$ cat src/rtl/utimer_pkg.sv
// Shared types and constants for the utimer_ctrl8 interval timer.
package utimer_pkg;

  localparam int unsigned DEF_WIDTH   = 8;
  localparam int unsigned DEF_PRESC_W = 4;

  typedef enum logic [1:0] {
    ST_IDLE  = 2'd0,
    ST_ARM   = 2'd1,
    ST_RUN   = 2'd2,
    ST_PAUSE = 2'd3
  } state_e;

  localparam logic [1:0] OP_NOP   = 2'b00;
  localparam logic [1:0] OP_START = 2'b01;
  localparam logic [1:0] OP_STOP  = 2'b10;
  localparam logic [1:0] OP_ABORT = 2'b11;

  // Terminal count for the default width: all ones counting up, zero counting down.
  function automatic logic [DEF_WIDTH-1:0] term_val(input logic up);
    return up ? {DEF_WIDTH{1'b1}} : {DEF_WIDTH{1'b0}};
  endfunction

endpackage

$ cat src/rtl/ucnt_core.sv
// Loadable up/down counter register with terminal-count detect.
module ucnt_core
  import utimer_pkg::*;
#(
  parameter int unsigned WIDTH = DEF_WIDTH
) (
  input  logic             clk,
  input  logic             rst,
  input  logic             load,
  input  logic [WIDTH-1:0] load_val,
  input  logic             en,
  input  logic             up,
  output logic [WIDTH-1:0] count,
  output logic             is_terminal
);

  logic [WIDTH-1:0] count_q;
  logic [WIDTH-1:0] count_d;

  // Load wins over stepping.
  always_comb begin
    count_d = count_q;
    if (load) begin
      count_d = load_val;
    end else if (en) begin
      count_d = up ? count_q + WIDTH'(1) : count_q - WIDTH'(1);
    end
  end

  always_ff @(posedge clk or posedge rst) begin
    if (rst) begin
      count_q <= '0;
    end else begin
      count_q <= count_d;
    end
  end

  assign count       = count_q;
  assign is_terminal = (count_q == {WIDTH{up}});

endmodule

$ cat src/rtl/utimer_ctrl8.sv
// Interval-timer controller: command FSM, prescaler, shadow config and irq.
module utimer_ctrl8
  import utimer_pkg::*;
#(
  parameter int unsigned WIDTH   = DEF_WIDTH,
  parameter int unsigned PRESC_W = DEF_PRESC_W
) (
  input  logic               clk,
  input  logic               _areset,
  input  logic               cmd_valid,
  output logic               cmd_ready,
  input  logic [1:0]         cmd_op,
  input  logic [WIDTH-1:0]   cfg_preld,
  input  logic               cfg_updown,
  input  logic               cfg_periodic,
  input  logic [PRESC_W-1:0] cfg_presc,
  input  logic               irq_ack,
  output logic [WIDTH-1:0]   dcount,
  output logic               expire,
  output logic               irq,
  output logic               busy
);

  state_e             state_q, state_d;
  logic [PRESC_W-1:0] presc_q, presc_d;
  logic [WIDTH-1:0]   sh_preld_q, sh_preld_d;
  logic               sh_up_q, sh_up_d;
  logic               sh_per_q, sh_per_d;
  logic [PRESC_W-1:0] sh_presc_q, sh_presc_d;
  logic               expire_q, expire_d;
  logic               irq_q, irq_d;

  logic               cnt_load;
  logic [WIDTH-1:0]   cnt_load_val;
  logic               cnt_en;
  logic               cnt_term;
  logic               accept;

  assign cmd_ready = (state_q != ST_ARM);
  assign busy      = (state_q != ST_IDLE);
  assign accept    = cmd_valid & cmd_ready;

  ucnt_core #(.WIDTH(WIDTH)) u_cnt (
    .clk         (clk),
    .rst         (_areset),
    .load        (cnt_load),
    .load_val    (cnt_load_val),
    .en          (cnt_en),
    .up          (sh_up_q),
    .count       (dcount),
    .is_terminal (cnt_term)
  );

  // Next-state, prescaler, counter control and irq; ABORT beats STOP beats a due step.
  always_comb begin
    state_d      = state_q;
    presc_d      = presc_q;
    sh_preld_d   = sh_preld_q;
    sh_up_d      = sh_up_q;
    sh_per_d     = sh_per_q;
    sh_presc_d   = sh_presc_q;
    cnt_load     = 1'b0;
    cnt_load_val = '0;
    cnt_en       = 1'b0;
    expire_d     = 1'b0;
    irq_d        = irq_ack ? 1'b0 : irq_q;

    unique case (state_q)
      ST_IDLE: begin
        if (accept && cmd_op == OP_START) begin
          sh_preld_d = cfg_preld;
          sh_up_d    = cfg_updown;
          sh_per_d   = cfg_periodic;
          sh_presc_d = cfg_presc;
          state_d    = ST_ARM;
        end
      end
      ST_ARM: begin
        cnt_load     = 1'b1;
        cnt_load_val = sh_preld_q;
        presc_d      = '0;
        state_d      = ST_RUN;
      end
      ST_RUN: begin
        if (accept && cmd_op == OP_ABORT) begin
          cnt_load = 1'b1;
          presc_d  = '0;
          state_d  = ST_IDLE;
        end else if (accept && cmd_op == OP_STOP) begin
          state_d = ST_PAUSE;
        end else if (presc_q == sh_presc_q) begin
          presc_d = '0;
          if (cnt_term) begin
            expire_d = 1'b1;
            irq_d    = 1'b1;
            if (sh_per_q) begin
              cnt_load     = 1'b1;
              cnt_load_val = sh_preld_q;
            end else begin
              state_d = ST_IDLE;
            end
          end else begin
            cnt_en = 1'b1;
          end
        end else begin
          presc_d = presc_q + PRESC_W'(1);
        end
      end
      ST_PAUSE: begin
        if (accept && cmd_op == OP_ABORT) begin
          cnt_load = 1'b1;
          presc_d  = '0;
          state_d  = ST_IDLE;
        end else if (accept && cmd_op == OP_START) begin
          state_d = ST_RUN;
        end
      end
      default: state_d = ST_IDLE;
    endcase
  end

  always_ff @(posedge clk or posedge _areset) begin
    if (_areset) begin
      state_q    <= ST_IDLE;
      presc_q    <= '0;
      sh_preld_q <= '0;
      sh_up_q    <= 1'b0;
      sh_per_q   <= 1'b0;
      sh_presc_q <= '0;
      expire_q   <= 1'b0;
      irq_q      <= 1'b0;
    end else begin
      state_q    <= state_d;
      presc_q    <= presc_d;
      sh_preld_q <= sh_preld_d;
      sh_up_q    <= sh_up_d;
      sh_per_q   <= sh_per_d;
      sh_presc_q <= sh_presc_d;
      expire_q   <= expire_d;
      irq_q      <= irq_d;
    end
  end

  assign expire = expire_q;
  assign irq    = irq_q;

endmodule

$ cat config.mk
export PLATFORM = ihp-sg13g2
export DESIGN_NAME = utimer_ctrl8
export DESIGN_NICKNAME = d
export VERILOG_FILES = /design/src/rtl/utimer_pkg.sv /design/src/rtl/ucnt_core.sv /design/src/rtl/utimer_ctrl8.sv
export SDC_FILE = /design/constraint.sdc
export NUM_CORES = 1
export LEC_CHECK = 0
export ABC_CLOCK_PERIOD_IN_PS = 1860
export BUFFER_PORTS_ARGS = -buffer_cell sg13g2_buf_2
export CORE_MARGIN = 18
export CORE_UTILIZATION = 45
export CTS_CLUSTER_SIZE = 8
export DETAILED_ROUTE_END_ITERATION = 16
export GPL_TIMING_DRIVEN = 0
export PLACE_DENSITY = 0.65
export SLEW_MARGIN = 20
export SYNTH_ARGS = -nofsm -noshare
export SYNTH_HDL_FRONTEND = slang
export SYNTH_SLANG_ARGS = --single-unit
$ cat constraint.sdc
create_clock -name clk -period 1.86 [get_ports clk]
set_input_delay 0.093 -clock clk [delete_from_list [all_inputs] [get_ports clk]]
set_output_delay 0.093 -clock clk [all_outputs]
set_load 0.03 [all_outputs]
# == Word-level counts from Yosys, hierarchy flattened ==
# Index checks and enable logic that the tools add are counted.
# classes
add_sub_neg,3
n_eq_ne,16
mux,46
n_bitwise,1
reduce_logical,10
# ops
operator,n
$mux 8,8
$mux 1,22
$mux 2,8
$mux 4,4
$pmux 8 s2,1
$ne 4x4->1 const B,3
$pmux 4 s3,1
$add 8x1->8 const B,1
$eq 2x2->1 const B,4
$eq 8x8->1,1
$pmux 2 s4,1
$sub 8x1->8 const B,1
$ne 3x3->1 const B,2
$reduce_and 5->1,1
$add 4x1->4 const B,1
$eq 2x1->1 const B,2
$eq 4x4->1,1
$ne 2x2->1 const B,2
$reduce_bool 2->1,2
$logic_and 1x1->1,3
$pmux 1 s3,1
$reduce_and 3->1,1
$reduce_bool 3->1,1
$logic_not 2->1,1
3 further kinds,3
# word_totals
ff_bits,30
in_bits,20
output_inout_bits,12
word_cells,85

# == Longest topological paths before layout ==
# Gate-level depths: netlist (run 1).
# depth
word_depth,8
ltp_mapped,9
mapped_depth_nobuf,6

# == Hierarchy ==
# From an unflattened synthesis (run 1), not the netlist that was laid out.
# hier_totals
hier_cells,190
area_unflattened_um2,3245.8
# by_module_without_submodules
mod,n_inst,cells_each,area_each_um2,seq_area_each_um2
utimer_ctrl8,1,115,2121.0,1077.8
ucnt_core,1,75,1124.8,391.9

# == Worst setup path after synthesis (run 1) ==
# No wires, ideal clock.
# synth_path
path_type,reg2reg
from,register u_cnt.count_q[0] (netlist: u_cnt.count[0])
to,register u_cnt.count_q[1] (netlist: u_cnt.count[1])
setup_time_ns,0.138
arrival_ns,1.199
t_required_ns,1.722
setup_slack_ns,0.522
path_stages_with_launch,9
n_path_buf,2
synth_period_minus_slack_ns,1.338
cell_sequence,dfrbpq_1 -> nor2_1 -> a22oi_1 -> or2_1 -> buf_1 -> nand3_1 -> and2_1 -> buf_4 -> a221oi_1
# synth_between
elab_chain_cells,7
word_cells_on_any_way,22
classes_between,2 x add/sub; 1 x eq/ne; 18 x mux; 1 x reduce/logical
# synth_rtl
element,line,text
from (decl),ucnt_core.sv:17,logic [WIDTH-1:0] count_q;
from (signal assigned),ucnt_core.sv:34,count_q <= count_d;
$eq 8x8->1,ucnt_core.sv:39,assign is_terminal = (count_q == {WIDTH{up}});
$mux 1 or $mux 8 (tied branches),utimer_ctrl8.sv:93,if (cnt_term) begin
$mux 1 or $mux 8 (tied branches),utimer_ctrl8.sv:91,end else if (presc_q == sh_presc_q) begin
$mux 1 or $mux 8 (tied branches),utimer_ctrl8.sv:89,end else if (accept && cmd_op == OP_STOP) begin
$mux 1 or $mux 8 (tied branches),utimer_ctrl8.sv:85,if (accept && cmd_op == OP_ABORT) begin
"$pmux 1 s3, or another cell as far along",utimer_ctrl8.sv:68,unique case (state_q)
$mux 8 or $reduce_bool 2->1 (tied branches),-,
# Parallel ways exist; a longest one is shown, timed or not. The select of a mux whose other input is x is not followed.
# A chain may end at the register's enable or synchronous reset.

# == Worst setup path after layout (run 1) ==
# layout_path
from,register sh_up_q
to,register u_cnt.count_q[6] (netlist: u_cnt.count[6])
# layout_between
elab_chain_cells,7
word_cells_on_any_way,20
classes_between,1 x eq/ne; 18 x mux; 1 x reduce/logical
# layout_rtl
element,line,text
from (decl),utimer_ctrl8.sv:27,"logic sh_up_q, sh_up_d;"
from (signal assigned),utimer_ctrl8.sv:136,sh_up_q <= sh_up_d;
$eq 8x8->1,ucnt_core.sv:39,
$mux 1 or $mux 8 (tied branches),utimer_ctrl8.sv:93,
$mux 1 or $mux 8 (tied branches),utimer_ctrl8.sv:91,
$mux 1 or $mux 8 (tied branches),utimer_ctrl8.sv:89,
$mux 1 or $mux 8 (tied branches),utimer_ctrl8.sv:85,
"$pmux 1 s3, or another cell as far along",utimer_ctrl8.sv:68,
$mux 8 or $reduce_bool 2->1 (tied branches),-,
# Parallel ways exist; a longest one is shown, timed or not. The select of a mux whose other input is x is not followed.

==> impl_metrics.xml, run 1 <==
<?xml version="1.0" encoding="UTF-8"?>
<metrics>
  <group name="sta">
    <metric name="timing.setup.tns" unit="ns">0</metric>
    <metric name="timing.final.crit_period" unit="ns">1.69</metric>
    <metric name="hold_viol" unit="">0</metric>
    <metric name="final.period_utilization" unit="%">90.6</metric>
    <metric name="worst-slew-pin-transition" unit="ns">0.333</metric>
    <metric name="fanout_violations" unit="">0</metric>
    <metric name="finalSetupViolations" unit="">0</metric>
    <metric name="max_clock_freq" unit="MHz">593</metric>
    <metric name="timing.max_slew.rel_slack" unit="%">86.7</metric>
    <metric name="timing.clock.skew" unit="ns">0.00496</metric>
    <metric name="grt_setup_unrepaired" unit="">no</metric>
    <metric name="maxSlewViolCount" unit="">0</metric>
  </group>
  <group name="die">
    <metric name="well_tap_count" unit="">0</metric>
    <metric name="die_ar" unit="mm2">0.0138</metric>
    <metric name="initial_utilization" unit="%">46.3</metric>
    <metric name="core_region_area" unit="mm2">0.00644</metric>
    <metric name="horiz_die_dim" unit="um">117</metric>
    <metric name="boundaryPins" unit="">32</metric>
    <metric name="row_count" unit="">21</metric>
    <metric name="fp.dieH" unit="um">117</metric>
  </group>
  <group name="power_and_ir_drop">
    <metric name="p_switching" unit="mW">0.810</metric>
    <metric name="p_clk_share" unit="%">12.7</metric>
    <metric name="power.share.sequential" unit="%">51.7</metric>
    <metric name="worst_ir_drop_vdd" unit="uV">7940</metric>
    <metric name="fraction_of_power_spent_switching_nets" unit="%">30.4</metric>
    <metric name="relative_contribution_of_combinational_cells_to_total_power" unit="%">35.6</metric>
    <metric name="power_density_cells" unit="mW/mm2">761</metric>
    <metric name="internal-power" unit="mW">1.86</metric>
    <metric name="reported_leakage_power" unit="nW">199</metric>
  </group>
  <group name="global_route">
    <metric name="vias_in_the_first_global_route" unit="">1489</metric>
    <metric name="grtUsagemetal2" unit="%">17.1</metric>
    <metric name="grt_max_degree" unit="">9</metric>
    <metric name="wire_length_of_the_first_global_routing_pass" unit="mm">9.49</metric>
    <metric name="grt-ovfl-total" unit="">0</metric>
    <metric name="globalRouteTotalUtil" unit="%">6.38</metric>
    <metric name="grt-busiest-layer" unit="">Metal2</metric>
    <metric name="groute.layer.metal4.usage" unit="%">0.0692</metric>
    <metric name="grt_antenna_before_repair" unit="">0</metric>
    <metric name="metal3_routing_resource_usage_after_global_routing" unit="%">9.39</metric>
  </group>
  <group name="critical_path">
    <metric name="cp_max_fo" unit="">8</metric>
    <metric name="rrSetupSlack" unit="ns">0.17</metric>
    <metric name="endpoint_kind" unit="">flop</metric>
    <metric name="critical_path.reg2reg.startpoint" unit="">sh_up_q$_DFFE_PP0P_</metric>
    <metric name="worst_r2r_path_depth" unit="">11</metric>
    <metric name="rr_endpoint" unit="">u_cnt.count[6]$_DFFE_PP0P_</metric>
    <metric name="required" unit="ns">1.93</metric>
    <metric name="worst-setup-path-type" unit="">flop to flop</metric>
    <metric name="worst_setup_path_startpoint" unit="">sh_up_q$_DFFE_PP0P_</metric>
    <metric name="start_kind" unit="">flop</metric>
    <metric name="timing.critical_path.arrival" unit="ns">1.75</metric>
    <metric name="critical_path.endpoint" unit="">u_cnt.count[6]$_DFFE_PP0P_</metric>
  </group>
  <group name="synthesis">
    <metric name="mappedNetlistNets" unit="">194</metric>
    <metric name="post_synth_inst_count" unit="">174</metric>
    <metric name="synthDistinctLibCells" unit="">31</metric>
    <metric name="synth-warning-count" unit="">1</metric>
    <metric name="synth.cell_area" unit="mm2">0.00298</metric>
    <metric name="synth_seq_cells" unit="">30</metric>
    <metric name="synth_sequential_area_ratio" unit="%">49.3</metric>
    <metric name="syn_area_per_cell" unit="um2">17.1</metric>
  </group>
  <group name="route">
    <metric name="route.vias.total" unit="">1470</metric>
    <metric name="drc_errors" unit="">0</metric>
    <metric name="routed_length_on_metal2" unit="mm">3.23</metric>
    <metric name="metal3_length" unit="mm">2.55</metric>
    <metric name="finalWirelength" unit="mm">6.01</metric>
    <metric name="firstDrtPassIters" unit="">4</metric>
    <metric name="routed-wl-metal4" unit="um">218</metric>
    <metric name="number_of_nets_still_failing_antenna_checks_after_routing" unit="">0</metric>
    <metric name="detail_route.wl_per_cell" unit="um">26.3</metric>
    <metric name="drt_iter0_drc" unit="">48</metric>
    <metric name="detail_route.vias_per_cell" unit="">6.42</metric>
  </group>
  <group name="clock_network">
    <metric name="root_buffer" unit="">sg13g2_buf_4</metric>
    <metric name="clock_tree_from_tritoncts" unit="">built</metric>
    <metric name="clock_sinks" unit="">30</metric>
    <metric name="cts_hold_repair.buffers" unit="">0</metric>
    <metric name="worstSkewPairLatency" unit="ns">0.22</metric>
    <metric name="tritoncts.num_buffers" unit="">9</metric>
    <metric name="ctsHtreeMaxLevel" unit="">3</metric>
    <metric name="clkSlewWorstSetupHoldPaths" unit="ns">0.04</metric>
    <metric name="ctsLongestPathBuffers" unit="">2</metric>
  </group>
  <group name="placement">
    <metric name="gp_congestion" unit="">0.491</metric>
    <metric name="hpwlAfterDp" unit="mm">4.63</metric>
    <metric name="port_buffers" unit="">31</metric>
    <metric name="placement.cell_area" unit="mm2">0.00334</metric>
  </group>
  <group name="cells_and_area">
    <metric name="final_common_cell" unit="">sg13g2_buf_2</metric>
    <metric name="mostFrequentLayoutCells" unit="">34 x sg13g2_buf_2, 30 x sg13g2_dfrbpq_1, 15 x sg13g2_nand2_1</metric>
    <metric name="nNetsFinal" unit="">249</metric>
    <metric name="share_of_cells_above_drive_strength_1" unit="%">21.4</metric>
    <metric name="final_area" unit="mm2">0.00350</metric>
    <metric name="antennaDiodeCount" unit="">0</metric>
    <metric name="area.growth.synth_to_final" unit="%">17.5</metric>
    <metric name="num-fill-cells" unit="">379</metric>
  </group>
  <group name="status">
    <metric name="status" unit="">finished clean</metric>
  </group>
  <group name="flow_run">
    <metric name="cap_viol_max_count" unit="">0</metric>
  </group>
  <group name="hold_path">
    <metric name="timing.hold.worst.class" unit="">input pin to flop</metric>
  </group>
</metrics>
==> synth_stat cells <==
| cell type | count | area (um2) |
|---|---|---|
| sg13g2_nor2b_1 | 5 | 45.4 |
| sg13g2_xor2_1 | 2 | 29.0 |
| sg13g2_o21ai_1 | 10 | 90.7 |
| sg13g2_nand3b_1 | 2 | 25.4 |
| sg13g2_inv_1 | 10 | 54.4 |
| sg13g2_nand2b_1 | 7 | 63.5 |
| sg13g2_and3_1 | 1 | 12.7 |
| sg13g2_buf_4 | 3 | 43.5 |
| sg13g2_nand2_1 | 15 | 109 |
| sg13g2_nor3_1 | 5 | 45.4 |
| sg13g2_or3_1 | 1 | 12.7 |
| sg13g2_nand3_1 | 7 | 63.5 |
| sg13g2_or2_2 | 1 | 10.9 |
| sg13g2_buf_1 | 3 | 21.8 |
| sg13g2_or4_1 | 1 | 14.5 |
| sg13g2_a21o_1 | 2 | 25.4 |
| sg13g2_a21oi_1 | 7 | 63.5 |
| sg13g2_nand4_1 | 3 | 32.7 |
| sg13g2_xnor2_1 | 5 | 72.6 |
| sg13g2_nor3_2 | 1 | 16.3 |
| sg13g2_a221oi_1 | 6 | 87.1 |
| sg13g2_or2_1 | 3 | 27.2 |
| sg13g2_nor2_1 | 10 | 72.6 |
| sg13g2_and2_1 | 2 | 18.1 |
| sg13g2_and4_1 | 2 | 29.0 |
| sg13g2_dfrbpq_1 | 30 | 1470 |
| sg13g2_buf_2 | 1 | 9.07 |
| sg13g2_mux2_1 | 14 | 254 |
| sg13g2_a22oi_1 | 12 | 130 |
| sg13g2_nor4_1 | 2 | 21.8 |
| sg13g2_nor2_2 | 1 | 10.9 |
==> stage by stage <==
stage          std cells  setup slack (ns)  util, %  power (mW)  hold WS (ns)
6_report             229             0.175     54.4        2.67        0.0374
5_1_grt              229           0.00282     54.4        2.83        0.0324
4_1_cts              226            0.0953     54.0        2.65        0.0330
3_5_place_dp         215             0.111     51.8        2.31         0.265
3_3_place_gp         205             0.368     50.7        2.24         0.255
2_1_floorplan        174             0.522        -        2.04         0.189
==> critical path, stage by stage, from the launching register on <==
cell and delay (ns):
sg13g2_dfrbpq_1 0.17, sg13g2_buf_4 0.07, sg13g2_buf_2 0.11, sg13g2_nor3_1 0.16, sg13g2_a22oi_1 0.14, sg13g2_nor4_1 0.17
sg13g2_o21ai_1 0.09, sg13g2_buf_4 0.09, sg13g2_buf_1 0.15, sg13g2_and2_1 0.11, sg13g2_buf_4 0.09, sg13g2_a221oi_1 0.17
==> power by group through the flow <==
stage	Combinational (mW)	Sequential, mW	Clock (mW)
finish	0.950	1.38	0.338
CTS	0.927	1.38	0.343
global route	1.05	1.41	0.376
global placement	0.853	1.39	0
detailed placement	0.923	1.39	0
floorplan	0.640	1.40	0
==> repair_timing <==
| action | 4_1_cts | 5_1_grt |
|---|---|---|
| gates resized for setup | 0 | 1 |
| setup endpoints to repair | 0 | 4 |
| setup buffers | 0 | 3 |
==> cell families after synthesis <==
logic type             Yosys count  share of synthesized area, %
buffers and inverters           17                          4.32
multiplexers                    14                          8.52
AO/OA/AOI/OAI                   37                          13.3
flip-flops                      30                          49.3
AND/OR/NAND/NOR                 69                          21.2
XOR/XNOR                         7                          3.41
==> per-layer routing <==
layer / share of wire (%) / vias up
Metal5: 0.22 / -
Metal4: 3.6 / 2
Metal3: 42 / 54
Metal2: 54 / 658
Metal1: - / 756
==> area by class of cell <==
| type | count | area [um2] | area share, % |
|---|---|---|---|
| Buffer | 7 | 74.4 | 2.12 |
| Clock buffer | 9 | 131 | 3.73 |
| Sequential cell | 30 | 1470 | 41.9 |
| Multi-Input combinational cell | 127 | 1380 | 39.5 |
| Clock inverter | 2 | 10.9 | 0.311 |
| Inverter | 10 | 54.4 | 1.55 |
| Timing Repair Buffer | 44 | 379 | 10.8 |
==> worst min-delay path by stage <==
stage                          start             endpoint  slack (ns)  cells past startpoint
after floorplan           cfg_updown  sh_up_q$_DFFE_PP0P_        0.19                      2
after global placement    cfg_updown  sh_up_q$_DFFE_PP0P_        0.25                      3
after detailed placement  cfg_updown  sh_up_q$_DFFE_PP0P_        0.27                      3
after CTS                 cfg_updown  sh_up_q$_DFFE_PP0P_        0.03                      3
after global routing      cfg_updown  sh_up_q$_DFFE_PP0P_        0.03                      3
final                     cfg_updown  sh_up_q$_DFFE_PP0P_        0.04                      3
==> sequential cells by signal (all words and copies together) (netlist names) <==
register and cells:
expire 1, irq 1, presc_q 4, sh_per_q 1, sh_preld_q 8, sh_presc_q 4
sh_up_q 1, state_q 2, u_cnt.count 8
No activity file was read; power rests on OpenSTA's default activity.
==> inputs of run 2 (changes only) <==
Settings changed: ABC_AREA set to 1, CAP_MARGIN set to 20.
==> run 2 against run 1 <==
Compared with the run above:
- combinational power increased by 49%
- area after synthesis increased by 6.4%
- largest cell class is now multi-input combinational cells
- core utilization increased by 1.5 points
- non-clock buffer count decreased by 3
==> impl_metrics.xml, run 2 <==
<?xml version="1.0" encoding="UTF-8"?>
<metrics>
  <group name="status">
    <metric name="status" unit="">finished clean</metric>
  </group>
  <group name="route">
    <metric name="drt_iter0_drc" unit="">64</metric>
    <metric name="finalWirelength" unit="mm">5.57</metric>
    <metric name="firstDrtPassIters" unit="">4</metric>
    <metric name="detail_route.wl_per_cell" unit="um">22.1</metric>
    <metric name="route.vias.total" unit="">1408</metric>
    <metric name="drc_errors" unit="">0</metric>
    <metric name="number_of_nets_still_failing_antenna_checks_after_routing" unit="">0</metric>
    <metric name="detail_route.vias_per_cell" unit="">5.59</metric>
  </group>
  <group name="clock_network">
    <metric name="worstSkewPairLatency" unit="ns">0.22</metric>
    <metric name="root_buffer" unit="">sg13g2_buf_4</metric>
    <metric name="ctsHtreeMaxLevel" unit="">3</metric>
    <metric name="clkSlewWorstSetupHoldPaths" unit="ns">0.04</metric>
    <metric name="ctsLongestPathBuffers" unit="">2</metric>
    <metric name="cts_hold_repair.buffers" unit="">0</metric>
    <metric name="tritoncts.num_buffers" unit="">9</metric>
    <metric name="clock_tree_from_tritoncts" unit="">built</metric>
    <metric name="clock_sinks" unit="">30</metric>
  </group>
  <group name="sta">
    <metric name="timing.max_slew.rel_slack" unit="%">88.7</metric>
    <metric name="timing.setup.tns" unit="ns">0</metric>
    <metric name="timing.clock.skew" unit="ns">0.00504</metric>
    <metric name="worst-slew-pin-transition" unit="ns">0.283</metric>
    <metric name="finalSetupViolations" unit="">0</metric>
    <metric name="fanout_violations" unit="">0</metric>
    <metric name="maxSlewViolCount" unit="">0</metric>
    <metric name="setup_ws" unit="ns">0.145</metric>
    <metric name="fin_hold_ws" unit="ns">0.0450</metric>
    <metric name="final.period_utilization" unit="%">92.2</metric>
    <metric name="hold_viol" unit="">0</metric>
    <metric name="max_clock_freq" unit="MHz">583</metric>
    <metric name="timing.final.crit_period" unit="ns">1.72</metric>
  </group>
  <group name="global_route">
    <metric name="grt-ovfl-total" unit="">0</metric>
    <metric name="vias_in_the_first_global_route" unit="">1457</metric>
    <metric name="wire_length_of_the_first_global_routing_pass" unit="mm">8.83</metric>
    <metric name="globalRouteTotalUtil" unit="%">5.80</metric>
    <metric name="grt_antenna_before_repair" unit="">0</metric>
    <metric name="grt_max_degree" unit="">9</metric>
  </group>
  <group name="cells_and_area">
    <metric name="nNetsFinal" unit="">272</metric>
    <metric name="share_of_cells_above_drive_strength_1" unit="%">25.4</metric>
    <metric name="antennaDiodeCount" unit="">0</metric>
    <metric name="mostFrequentLayoutCells" unit="">36 x sg13g2_nand2_1, 32 x sg13g2_buf_2, 29 x sg13g2_dfrbpq_1</metric>
    <metric name="final_common_cell" unit="">sg13g2_nand2_1</metric>
    <metric name="area.growth.synth_to_final" unit="%">16.7</metric>
    <metric name="layout.cells.non_filler" unit="">252</metric>
    <metric name="post-route-util" unit="%">55.9</metric>
    <metric name="num-fill-cells" unit="">383</metric>
  </group>
  <group name="critical_path">
    <metric name="rr_endpoint" unit="">u_cnt.count[6]$_DFFE_PP0P_</metric>
    <metric name="cp_max_fo" unit="">8</metric>
    <metric name="worst_r2r_path_depth" unit="">15</metric>
    <metric name="timing.critical_path.arrival" unit="ns">1.82</metric>
    <metric name="worst-setup-path-type" unit="">flop to flop</metric>
    <metric name="endpoint_kind" unit="">flop</metric>
    <metric name="required" unit="ns">1.96</metric>
    <metric name="start_kind" unit="">flop</metric>
    <metric name="critical_path.reg2reg.startpoint" unit="">sh_up_q$_DFFE_PP0P_</metric>
    <metric name="rrSetupSlack" unit="ns">0.14</metric>
  </group>
  <group name="synthesis">
    <metric name="postSynth.topFlopCell" unit="">sg13g2_dfrbpq_1</metric>
    <metric name="mappedNetlistNets" unit="">217</metric>
    <metric name="syn_area_per_cell" unit="um2">16.1</metric>
    <metric name="share_of_synthesized_area_spent_on_multiplexers" unit="%">7.43</metric>
    <metric name="synth_sequential_area_ratio" unit="%">46.3</metric>
    <metric name="synth_seq_cells" unit="">30</metric>
    <metric name="post_synth_xor_area_fraction" unit="%">7.31</metric>
    <metric name="synth_simple_gate_area_share" unit="%">20.4</metric>
    <metric name="largest_family_of_logic_cells_by_synthesized_area" unit="">simple AND/OR/NAND/NOR gates</metric>
    <metric name="synthDominantCellAreaShare" unit="%">46.3</metric>
    <metric name="synth-warning-count" unit="">1</metric>
    <metric name="synthTopCellsByArea" unit="">sg13g2_dfrbpq_1 46%, sg13g2_nand2_1 8.5%, sg13g2_mux2_1 7.4%, sg13g2_xnor2_1 4.6%, sg13g2_a21oi_1 3.4%</metric>
    <metric name="post_synth_inst_count" unit="">197</metric>
    <metric name="post-synth-top-count-cell" unit="">sg13g2_nand2_1</metric>
    <metric name="synth_top_cell_by_area" unit="">sg13g2_dfrbpq_1</metric>
    <metric name="synth.cell_area" unit="mm2">0.00318</metric>
    <metric name="complex_gate_fraction_of_the_synthesized_area" unit="%">11.7</metric>
    <metric name="synth.cells.most_frequent" unit="">37 x sg13g2_nand2_1, 30 x sg13g2_dfrbpq_1, 16 x sg13g2_inv_1</metric>
    <metric name="synthDistinctLibCells" unit="">23</metric>
  </group>
  <group name="die">
    <metric name="die_ar" unit="mm2">0.0144</metric>
    <metric name="initial_utilization" unit="%">47.9</metric>
    <metric name="horiz_die_dim" unit="um">120</metric>
    <metric name="well_tap_count" unit="">0</metric>
    <metric name="fp.dieH" unit="um">120</metric>
    <metric name="row_count" unit="">21</metric>
    <metric name="boundaryPins" unit="">32</metric>
    <metric name="core_region_area" unit="mm2">0.00663</metric>
  </group>
  <group name="placement">
    <metric name="gp_congestion" unit="">0.481</metric>
    <metric name="place_worst_setup_slack" unit="ns">-0.155</metric>
    <metric name="place_inst" unit="">235</metric>
    <metric name="hpwlAfterDp" unit="mm">4.30</metric>
    <metric name="port_buffers" unit="">31</metric>
  </group>
  <group name="hold_path">
    <metric name="min_path_cells" unit="">3</metric>
    <metric name="timing.hold.worst.start" unit="">cfg_updown</metric>
    <metric name="timing.hold.worst_endpoint" unit="">sh_up_q$_DFFE_PP0P_</metric>
    <metric name="timing.hold.worst.class" unit="">input pin to flop</metric>
  </group>
  <group name="power_and_ir_drop">
    <metric name="worst_ir_drop_vdd" unit="uV">6930</metric>
    <metric name="power_density_cells" unit="mW/mm2">860</metric>
    <metric name="reported_leakage_power" unit="nW">202</metric>
  </group>
  <group name="flow_run">
    <metric name="cap_viol_max_count" unit="">0</metric>
  </group>
</metrics>
-- run 2: changes by cell type after synthesis, sizes merged, moves of 6 or more --
cell and change:
nand2 +23, a21oi +11, inv +9, nor2 +9, a221oi -6
-- run 2: final cells by class --
cell class | count | area [um2] | share of cell area [%]
inverter | 19 | 112 | 3.03
clock buffer | 9 | 131 | 3.52
buffer | 4 | 105 | 2.84
timing repair buffer | 44 | 385 | 10.4
clock inverter | 2 | 10.9 | 0.294
multi-input combinational | 144 | 1490 | 40.2
sequential | 30 | 1470 | 39.7
-- run 2: power by group --
group          internal, mW  total, mW  switching (mW)
registers              1.26       1.43           0.170
logic                 0.651       1.42           0.774
clock network         0.179      0.330           0.151
total                  2.09       3.19            1.09
-- run 2: repair_timing --
action	CTS	global route
setup buffers	2	4
pin swaps	2	2
gates cloned	0	0
gates resized for setup	2	3
endpoints found under the setup margin	5	5
-- run 2: cell families (layout without fill, tap and decap cells) --
kind of cell	Yosys count	in the layout
flops	30	30
xor+xnor	16	16
simple gates	79	79
buf+inv	23	78
compound gates	36	36
mux	13	13
-- run 2: how the worst max path moves through the flow --
stage	slack, ns	endpoint	startpoint	cells after the start
2_1_floorplan	0.46	u_cnt.count[1]$_DFFE_PP0P_	u_cnt.count[2]$_DFFE_PP0P_	12
3_3_place_gp	0.35	u_cnt.count[1]$_DFFE_PP0P_	sh_up_q$_DFFE_PP0P_	10
3_5_place_dp	-0.15	u_cnt.count[2]$_DFFE_PP0P_	sh_up_q$_DFFE_PP0P_	15
4_1_cts	0.07	u_cnt.count[6]$_DFFE_PP0P_	sh_up_q$_DFFE_PP0P_	15
5_1_grt	-0.01	u_cnt.count[3]$_DFFE_PP0P_	sh_up_q$_DFFE_PP0P_	15
6_report	0.14	u_cnt.count[6]$_DFFE_PP0P_	sh_up_q$_DFFE_PP0P_	15
-- run 2: critical path: stages, from the launching register on --
cell and delay (ns):
sg13g2_dfrbpq_2 0.23, sg13g2_buf_16 0.09, sg13g2_buf_2 0.13, sg13g2_xnor2_1 0.16, sg13g2_nand2_1 0.09, sg13g2_nor2_1 0.07
sg13g2_nand3b_1 0.16, sg13g2_nor2_2 0.09, sg13g2_nand3_1 0.10, sg13g2_nand2_2 0.07, sg13g2_nor2b_2 0.08, sg13g2_inv_4 0.04
sg13g2_buf_16 0.07, sg13g2_buf_4 0.12, sg13g2_nor2_2 0.05, sg13g2_a21oi_2 0.06
-- run 2: per-stage QoR --
stage | cell area, um2 | total power, mW
final | 3710 | 3.19
after global routing | 3710 | 3.42
after CTS | 3670 | 3.17
after detailed placement | 3510 | 2.82
after global placement | 3460 | 2.78
after floorplan | 3180 | 2.50
-- run 2: layer usage --
metal	part of all wire [%]	wire length, um	GRT usage [%]
Metal4	1.5	86	0
Metal3	45	2490	9.91
Metal2	54	2990	13.7
Metal5	0	0	0
